<file path="src/rtl/bmult_pkg.sv">
// rtl/bmult_pkg.sv - shared sizing helpers for the pipelined multiplier
//
// Purpose: width helpers used by bmult_pipe and bmult_pp_stage.
//   slice_width(wb, stages) : ceil(wb/stages), bits of B consumed per stage.
//   prod_width(wa, wb)      : full product width, also the accumulator width.
// Ports: none (package).
package bmult_pkg;

  function automatic int slice_width(input int wb, input int stages);
    return (wb + stages - 1) / stages;
  endfunction

  function automatic int prod_width(input int wa, input int wb);
    return wa + wb;
  endfunction

endpackage

</file>
<file path="src/rtl/bmult_pp_stage.sv">
// rtl/bmult_pp_stage.sv - one partial-product accumulate stage of bmult_pipe
//
// Purpose: registers acc + (a * b_slice) << (IDX*SW), where b_slice is the low
// SW bits of the remaining B. It forwards a, the remaining B shifted down by one
// slice, and the tag.
// Ports:
//   clk, rst             clock, asynchronous active-high reset
//   en                   advance enable (low while the pipe is stalled)
//   in_valid/out_valid   stage valid bit
//   in_acc/out_acc       running partial sum, PW bits
//   in_a/out_a           operand A, carried along with the data
//   in_b/out_b           remaining B slices, current slice in the LSBs
//   in_tag/out_tag       transaction tag
module bmult_pp_stage
  import bmult_pkg::*;
#(
  parameter int WA     = 22,
  parameter int WB     = 22,
  parameter int STAGES = 2,
  parameter int TAGW   = 4,
  parameter int IDX    = 0,
  localparam int SW    = slice_width(WB, STAGES),
  localparam int BW    = SW * STAGES,
  localparam int PW    = prod_width(WA, WB)
) (
  input  logic            clk,
  input  logic            rst,
  input  logic            en,
  input  logic            in_valid,
  input  logic [PW-1:0]   in_acc,
  input  logic [WA-1:0]   in_a,
  input  logic [BW-1:0]   in_b,
  input  logic [TAGW-1:0] in_tag,
  output logic            out_valid,
  output logic [PW-1:0]   out_acc,
  output logic [WA-1:0]   out_a,
  output logic [BW-1:0]   out_b,
  output logic [TAGW-1:0] out_tag
);

  logic [SW-1:0] slice;
  logic [PW-1:0] partial;

  assign slice   = in_b[SW-1:0];
  // The full product fits in PW bits, so truncating the shifted term is exact.
  assign partial = (PW'(in_a) * PW'(slice)) << (IDX * SW);

  always_ff @(posedge clk or posedge rst) begin
    if (rst) begin
      out_valid <= 1'b0;
      out_acc   <= '0;
      out_a     <= '0;
      out_b     <= '0;
      out_tag   <= '0;
    end else if (en) begin
      out_valid <= in_valid;
      // Data only moves with a valid word, so the final stage keeps showing
      // the last real product across bubbles.
      if (in_valid) begin
        out_acc <= in_acc + partial;
        out_a   <= in_a;
        out_b   <= in_b >> SW;
        out_tag <= in_tag;
      end
    end
  end

endmodule

</file>
<file path="src/rtl/bmult_pipe.sv">
// rtl/bmult_pipe.sv - STAGES-deep pipelined unsigned multiplier with handshake
//
// Purpose: out_p = in_a * in_b, computed over STAGES stages of B-slice
// partial-product accumulation, with valid/ready handshaking, a global stall
// and tag passthrough.
// Optional: define BMULT_PIPE_PERF_CNT_EN to add perf_cnt (output transfers,
// wrapping) and stall_cnt (stall cycles, saturating).
// Ports:
//   clk, rst                   clock, asynchronous active-high reset
//   in_valid/in_ready          input handshake
//   in_a, in_b, in_tag         operands and tag
//   out_valid/out_ready        output handshake
//   out_p, out_tag             product and its tag
//   perf_cnt, stall_cnt        counters, present only with BMULT_PIPE_PERF_CNT_EN
module bmult_pipe
  import bmult_pkg::*;
#(
  parameter int WA     = 22,
  parameter int WB     = 22,
  parameter int STAGES = 2,
  parameter int TAGW   = 4
) (
  input  logic               clk,
  input  logic               rst,
  input  logic               in_valid,
  output logic               in_ready,
  input  logic [WA-1:0]      in_a,
  input  logic [WB-1:0]      in_b,
  input  logic [TAGW-1:0]    in_tag,
  output logic               out_valid,
  input  logic               out_ready,
  output logic [WA+WB-1:0]   out_p,
  output logic [TAGW-1:0]    out_tag
`ifdef BMULT_PIPE_PERF_CNT_EN
  ,
  output logic [31:0]        perf_cnt,
  output logic [31:0]        stall_cnt
`endif
);

  localparam int SW = slice_width(WB, STAGES);
  localparam int BW = SW * STAGES;
  localparam int PW = prod_width(WA, WB);

  // Index 0 is the input side; index k+1 is the output of stage k.
  logic            valid_c [STAGES+1];
  logic [PW-1:0]   acc_c   [STAGES+1];
  logic [WA-1:0]   a_c     [STAGES+1];
  logic [BW-1:0]   b_c     [STAGES+1];
  logic [TAGW-1:0] tag_c   [STAGES+1];

  logic ready_q;
  logic stall;
  logic accept;
  logic unused_tail;

  // Held low in reset and for the first cycle after, then tracks !stall.
  always_ff @(posedge clk or posedge rst) begin
    if (rst) ready_q <= 1'b0;
    else     ready_q <= 1'b1;
  end

  assign stall    = out_valid && !out_ready;
  assign in_ready = ready_q && !stall;
  assign accept   = in_valid && in_ready;

  assign valid_c[0] = accept;
  assign acc_c[0]   = '0;
  assign a_c[0]     = in_a;
  assign b_c[0]     = BW'(in_b);
  assign tag_c[0]   = in_tag;

  for (genvar k = 0; k < STAGES; k++) begin : g_stage
    bmult_pp_stage #(
      .WA(WA), .WB(WB), .STAGES(STAGES), .TAGW(TAGW), .IDX(k)
    ) u_stage (
      .clk      (clk),
      .rst      (rst),
      .en       (!stall),
      .in_valid (valid_c[k]),
      .in_acc   (acc_c[k]),
      .in_a     (a_c[k]),
      .in_b     (b_c[k]),
      .in_tag   (tag_c[k]),
      .out_valid(valid_c[k+1]),
      .out_acc  (acc_c[k+1]),
      .out_a    (a_c[k+1]),
      .out_b    (b_c[k+1]),
      .out_tag  (tag_c[k+1])
    );
  end

  assign out_valid = valid_c[STAGES];
  assign out_p     = acc_c[STAGES];
  assign out_tag   = tag_c[STAGES];

  // A and the exhausted B slices leaving the last stage have no consumer.
  assign unused_tail = &{1'b0, a_c[STAGES], b_c[STAGES]};

`ifdef BMULT_PIPE_PERF_CNT_EN
  always_ff @(posedge clk or posedge rst) begin
    if (rst) begin
      perf_cnt  <= '0;
      stall_cnt <= '0;
    end else begin
      if (out_valid && out_ready)
        perf_cnt <= perf_cnt + 32'd1;
      if (stall && (stall_cnt != 32'hFFFF_FFFF))
        stall_cnt <= stall_cnt + 32'd1;
    end
  end
`endif

endmodule

</file>
<file path="config.mk">
export PLATFORM = asap7
export DESIGN_NAME = bmult_pipe
export DESIGN_NICKNAME = d
export VERILOG_FILES = /design/src/rtl/bmult_pkg.sv /design/src/rtl/bmult_pp_stage.sv /design/src/rtl/bmult_pipe.sv
export SDC_FILE = /design/constraint.sdc
export NUM_CORES = 1
export LEC_CHECK = 0
export BUFFER_PORTS_ARGS = -buffer_cell BUFx4_ASAP7_75t_R
export CAP_MARGIN = 25
export CORE_MARGIN = 1.5
export CORE_UTILIZATION = 25
export CORNER = TC
export DETAILED_ROUTE_END_ITERATION = 10
export GPL_TIMING_DRIVEN = 0
export PLACE_DENSITY = 0.52
export REMOVE_ABC_BUFFERS = 1
export SLEW_MARGIN = 20
export SYNTH_ARGS = -nofsm -noshare
export SYNTH_HDL_FRONTEND = slang
export SYNTH_HIERARCHICAL = 1
export SYNTH_MINIMUM_KEEP_SIZE = 0
export SYNTH_SLANG_ARGS = --single-unit
export TNS_END_PERCENT = 50
</file>
<file path="constraint.sdc">
# times in ps, capacitances in fF
create_clock -name clk -period 995 [get_ports clk]
set_input_delay 149.25 -clock clk [delete_from_list [all_inputs] [get_ports clk]]
set_output_delay 149.25 -clock clk [all_outputs]
set_load 1 [all_outputs]
</file>
==> results of run 1 <==
[critical path: cells and delay by family, from the launching register on]
| family | cells | cell delay, ps |
|---|---|---|
| adder cells (fa/ha/maj) | 4 | 210 |
| buffers and inverters | 5 | 122 |
| flip-flops | 1 | 76 |
| XOR/XNOR | 4 | 147 |
| AND/OR/NAND/NOR | 6 | 227 |
| AO/OA/AOI/OAI | 5 | 148 |
[registers in the layout, summed over array words and instances, names as in the netlist]
signal,flops
g_stage.u_stage/out_acc,88
g_stage.u_stage/out_a,22
g_stage.u_stage/out_b,11
g_stage.u_stage/out_tag,8
g_stage.u_stage/out_valid,2
ready_q,1
[metal layers]
metal	GRT usage, %	up-vias	part of all wire [%]
M2	13.7	14100	40
M1	-	8842	-
M5	0.782	0	1.4
M3	11.9	874	52
M6	0	0	0
M4	1.12	101	6.3
M7	0	-	0
[area by class of cell]
class | count | area (µm²) | share of cell area, %
multi-input combinational | 2124 | 269 | 67.2
sequential | 132 | 50.0 | 12.5
timing repair inverter | 8 | 0.510 | 0.128
clock inverter | 15 | 3.56 | 0.889
tap | 351 | 10.2 | 2.56
timing repair buffer | 179 | 19.9 | 4.98
clock buffer | 17 | 5.31 | 1.33
tie | 218 | 9.54 | 2.38
inverter | 718 | 32.1 | 8.02
[through the flow]
step	utilization [%]	setup WS, ps	instance area [µm²]	cells
floorplan	-	-7.69	360	3192
detailed placement	26.8	-113	384	3664
global route	27.9	-1.81	400	3762
global placement	26.5	-118	380	3644
finish	27.9	32.0	400	3762
CTS	27.6	2.79	396	3717
[how the worst max path moves through the flow]
stage / startpoint / end / slack (ps) / cells after the start
after global routing: g_stage[0].u_stage/out_b[3]$_DFFE_PP0P_ / g_stage[1].u_stage/out_acc[42]$_DFFE_PP0P_ / -2 / 26
final: g_stage[0].u_stage/out_b[2]$_DFFE_PP0P_ / g_stage[1].u_stage/out_acc[42]$_DFFE_PP0P_ / 32 / 24
after global placement: g_stage[0].u_stage/out_b[2]$_DFFE_PP0P_ / g_stage[1].u_stage/out_acc[42]$_DFFE_PP0P_ / -118 / 22
after CTS: g_stage[0].u_stage/out_b[8]$_DFFE_PP0P_ / g_stage[1].u_stage/out_acc[42]$_DFFE_PP0P_ / 3 / 24
after floorplan: g_stage[0].u_stage/out_b[2]$_DFFE_PP0P_ / g_stage[1].u_stage/out_acc[42]$_DFFE_PP0P_ / -8 / 22
after detailed placement: g_stage[0].u_stage/out_b[2]$_DFFE_PP0P_ / g_stage[1].u_stage/out_acc[42]$_DFFE_PP0P_ / -113 / 22
[repair_timing]
action                                  in CTS  in global routing
cloned                                       0                  8
endpoints found under the setup margin      18                 12
setup buffers                               21                 35
resized for setup                           25                 20
pin swaps                                   12                 32
==> flow_summary_export.csv, run 1 <==
group,metric,value,unit
run_status,outcome,"completed",
sta,worstMarginPinSlew,215,ps
worst_setup_path,r2r_start,"g_stage[0].u_stage/out_b[2]$_DFFE_PP0P_",
synthesis,yosysWarnings,34,
clock_network,cts-root-buf,"BUFx8",
finish,final_cell_mix,"694 x INVx1, 512 x AND2x2, 386 x FAx1",
clock_network,clock_latency,87,ps
clock_network,clkTransAtPathRegs,15,ps
sta,period_minus_slack,963,ps
floorplan,core,1430,µm²
worst_setup_path,crit_top_cell,"FAx1",
sta,fin_setup_tns,0,ps
flow_run,maxCapViolations,0,
worst_setup_path,worstPathRequired,1054,ps
sta,fmax,1040,MHz
worst_hold_path,min_path_cells,1,
detailed_routing,wl_m3,4150,µm
finish,final_common_cell,"INVx1",
floorplan,die_h,41.0,µm
worst_setup_path,cp_cell_sequence,"BUFx6f -> INVx2 -> AND2x2 -> FAx1 -> INVx1 -> FAx1 -> XOR2x2 -> FAx1 -> INVx1 -> FAx1 -> BUFx3 -> XOR2x1 -> AND4x1 -> AO211x2 -> AO211x2 -> AND3x2 -> AO21x1 -> XNOR2x2 -> XNOR2x1 -> OR3x1 -> OR3x1 -> OR4x1 -> OA211x2 -> AOI221x1",
clock_network,holdBufCountCts,0,
sta,fin_worst_skew,11.6,ps
finish,diodes,0,
sta,finalCritPeriodShare,96.8,%
floorplan,start_util,25.1,%
detailed_routing,viasPerCell,6.36,
worst_setup_path,path_max_fanout,7,
detailed_routing,antenna_left,0,
clock_network,clock-sinks,132,
grt,first_global_vias,23300,
finish,fin_nets,3836,
synthesis,syn_area,361,µm²
detailed_routing,vias,23900,
detailed_routing,wl_per_cell,2.11,µm
grt,grt_max_degree,47,
floorplan,io_pins,102,
worst_setup_path,critPathLaunchType,"flip-flop",
detailed_routing,totalWireLength,7950,µm
worst_setup_path,r2r_end,"g_stage[1].u_stage/out_acc[42]$_DFFE_PP0P_",
detailed_routing,drc,0,
finish,area_delta_synth_final,11.0,%
floorplan,std_cell_rows,140,
placed_design,io_buffers,101,
worst_setup_path,slowest_stage,"DFFASRHQNx1",
grt,grt_pass1_wl,12400,µm
worst_setup_path,critPathKind,"flip-flop to flip-flop",
finish,nFillCells,6798,
sta,hold_viol_final,0,
worst_setup_path,cp.arrival,1022,ps
worst_setup_path,slowest_delay,76,ps
detailed_routing,route.m4.wl,501,µm
placed_design,dp_hpwl,6530,µm
grt,grt_overflow,0,
worst_setup_path,worstRegToRegCells,24,
floorplan,die_x,41.0,µm
detailed_routing,m2_length,3200,µm
sta,maxSlewViolCount,0,
clock_network,h-tree-depth,4,
worst_hold_path,whs_endpoint,"g_stage[1].u_stage/out_acc[41]$_DFFE_PP0P_",
sta,whs,65.5,ps
clock_network,cts_tree,"built",
worst_setup_path,end_kind,"flip-flop",
clock_network,numCtsBuffers,17,
floorplan,dieArea,1680,µm²
synthesis,synth.avg_cell_area,0.116,µm²
placed_design,gp_routability_congestion,0.554,
detailed_routing,first_pass_iters,4,
detailed_routing,drtIter0Drc,479,
grt,grt_usage,5.68,%
clock_network,clockBufferDepth,2,
worst_setup_path,ff2ff_setup_slack,32,ps
worst_hold_path,min-delay-start,"g_stage[1].u_stage/out_acc[41]$_DFFE_PP0P_",
sta,slew_headroom,32.9,%
synthesis,postSynthCellCount,3113,
finish,drive_above_1_share,41.5,%
worst_hold_path,hp-class,"flip-flop to flip-flop",
sta,finalSetupViolations,0,
Power of run 1 is not shown: default switching activity piles up to over one toggle a cycle in this logic, so the estimate is an artifact.
==> run 2: changes to the inputs <==
--- a/config.mk
+++ b/config.mk
@@ -5,6 +5,7 @@
 export SDC_FILE = /design/constraint.sdc
 export NUM_CORES = 1
 export LEC_CHECK = 0
+export ABC_AREA = 1
 export BUFFER_PORTS_ARGS = -buffer_cell BUFx4_ASAP7_75t_R
 export CAP_MARGIN = 25
 export CORE_MARGIN = 1.5
==> flow_summary_export.csv, run 2 <==
group,metric,value,unit
run_status,outcome,"completed",
worst_setup_path,cp.arrival,1013,ps
clock_network,clockBufferDepth,2,
worst_setup_path,end_kind,"flip-flop",
synthesis,synth.avg_cell_area,0.109,µm²
detailed_routing,m2_length,3600,µm
worst_setup_path,cp-startpoint,"g_stage[0].u_stage/out_b[3]$_DFFE_PP0P_",
clock_network,cts_tree,"built",
synthesis,postSynthCellCount,3421,
detailed_routing,antenna_left,0,
finish,nFillCells,6968,
clock_network,clock_latency,85,ps
placed_design,dp_hpwl,6800,µm
finish,drive_above_1_share,26.7,%
detailed_routing,drtIter0Drc,513,
finish,final_cell_area,407,µm²
grt,first_global_vias,24500,
floorplan,io_pins,102,
floorplan,dieArea,1730,µm²
detailed_routing,route.m4.wl,508,µm
detailed_routing,vias,25300,
sta,finalSetupViolations,0,
floorplan,std_cell_rows,142,
sta,slew_headroom,50.6,%
placed_design,dp_cells,3956,
flow_run,maxCapViolations,0,
worst_setup_path,path_max_fanout,6,
floorplan,die_x,41.6,µm
sta,maxSlewViolCount,0,
finish,finalNonFillerCells,4014,
placed_design,dpl_worst_slack,-68.5,ps
finish,fin_nets,4083,
detailed_routing,wl_m3,3690,µm
finish,final_cell_mix,"845 x INVx1, 516 x AND2x2, 386 x FAx1",
placed_design,gp_routability_congestion,0.563,
sta,fmax,1050,MHz
finish,max_flop_register,"g_stage.u_stage/out_acc",
clock_network,clkTransAtPathRegs,16,ps
finish,top_regs,"g_stage.u_stage/out_acc: 88 flops, g_stage.u_stage/out_a: 22 flops, g_stage.u_stage/out_b: 11 flops",
detailed_routing,totalWireLength,8000,µm
clock_network,clock-sinks,132,
grt,grt_max_degree,62,
detailed_routing,viasPerCell,6.30,
floorplan,core,1480,µm²
worst_setup_path,r2r_start,"g_stage[0].u_stage/out_b[3]$_DFFE_PP0P_",
sta,fin_ws,41.4,ps
finish,area_delta_synth_final,9.38,%
sta,fin_worst_skew,10.3,ps
synthesis,syn_area,372,µm²
detailed_routing,wl_per_cell,1.99,µm
floorplan,start_util,25.2,%
detailed_routing,first_pass_iters,4,
clock_network,cts-root-buf,"BUFx8",
floorplan,die_h,41.6,µm
sta,period_minus_slack,954,ps
worst_setup_path,critPathLaunchType,"flip-flop",
clock_network,h-tree-depth,4,
placed_design,placed_area,395,µm²
finish,final_common_cell,"INVx1",
worst_setup_path,critPathKind,"flip-flop to flip-flop",
sta,finalCritPeriodShare,95.8,%
finish,largest_reg_flops,88,
detailed_routing,drc,0,
finish,diodes,0,
grt,grt_usage,5.70,%
grt,grt_overflow,0,
synthesis,yosysWarnings,34,
placed_design,io_buffers,101,
worst_setup_path,worstPathRequired,1055,ps
worst_hold_path,hp-class,"flip-flop to flip-flop",
grt,grt_pass1_wl,12800,µm
worst_hold_path,min-delay-start,"g_stage[0].u_stage/out_acc[0]$_DFFE_PP0P_",
clock_network,numCtsBuffers,17,
sta,worstMarginPinSlew,158,ps
sta,hold_viol_final,0,
-- run 2: worst paths after layout --
path                                                              endpoint  slack [ps]  cells past startpoint
worst min-delay path             g_stage[0].u_stage/out_acc[0]$_DFFE_PP0P_          57                      1
min in group asynchronous                                ready_q$_DFF_PP0_          71                      2
max in group asynchronous         g_stage[0].u_stage/out_b[10]$_DFFE_PP0P_         808                      3
worst min register to register   g_stage[0].u_stage/out_acc[0]$_DFFE_PP0P_          57                      1
worst max register to register  g_stage[1].u_stage/out_acc[34]$_DFFE_PP0P_          41                     26
worst max-delay path            g_stage[1].u_stage/out_acc[34]$_DFFE_PP0P_          41                     26
-- run 2: what timing repair did --
action / in CTS / in global routing
resized for setup: 18 / 22
setup buffers: 2 / 18
hold buffers: 0 / 0
endpoints found under the setup margin: 15 / 13
gates cloned: 0 / 4
pin swaps: 5 / 21
-- run 2: per-layer routing --
layer  track usage [%]  share of wire, %  vias to the layer above
M2                15.0                45                    14800
M6                   0                 0                        0
M7                   0                 0                        -
M4                1.14               6.4                       90
M3                10.6                46                      936
M5                1.12               2.5                        0
M1                   -                 -                     9488
-- run 2: worst max-delay path, cell delays in order (launching register included) --
cell	delay [ps]
DFFASRHQNx1	78
INVx4	21
BUFx3	25
NAND2x1	14
FAx1	70
FAx1	55
INVx1	21
FAx1	44
INVx1	21
FAx1	43
INVx1	20
FAx1	72
XOR2x2	56
AO21x1	32
INVx1	26
AOI21x1	27
OAI21x1	24
OAI21x1	30
NAND2x1	16
AOI21x1	31
NOR2x1	31
NAND2x1	35
NOR2x1	27
NAND3x1	27
NAND2x1	20
XOR2x2	36
AO21x1	17
-- run 2: through the flow --
step / utilization [%] / setup TNS (ps) / hold WS, ps
6_report: 27.6 / 0 / 57.2
5_1_grt: 27.6 / -1.02 / 59.1
4_1_cts: 27.4 / 0 / 57.2
3_5_place_dp: 26.7 / -487 / 57.6
3_3_place_gp: 26.5 / -469 / 56.9
2_1_floorplan: - / 0 / 54.8
-- run 2: final cells by class --
cell class / instances / area (µm²) / area share [%]
Multi-Input combinational cell: 2276 / 273 / 67.2
Sequential cell: 132 / 50.0 / 12.3
Inverter: 874 / 38.9 / 9.56
Timing Repair Buffer: 136 / 16.4 / 4.03
Tap cell: 356 / 10.4 / 2.55
Tie cell: 204 / 8.92 / 2.19
Clock buffer: 17 / 5.31 / 1.30
Clock inverter: 15 / 3.18 / 0.782
Timing Repair inverter: 4 / 0.248 / 0.0609
Power of run 2 is left out for the same reason.
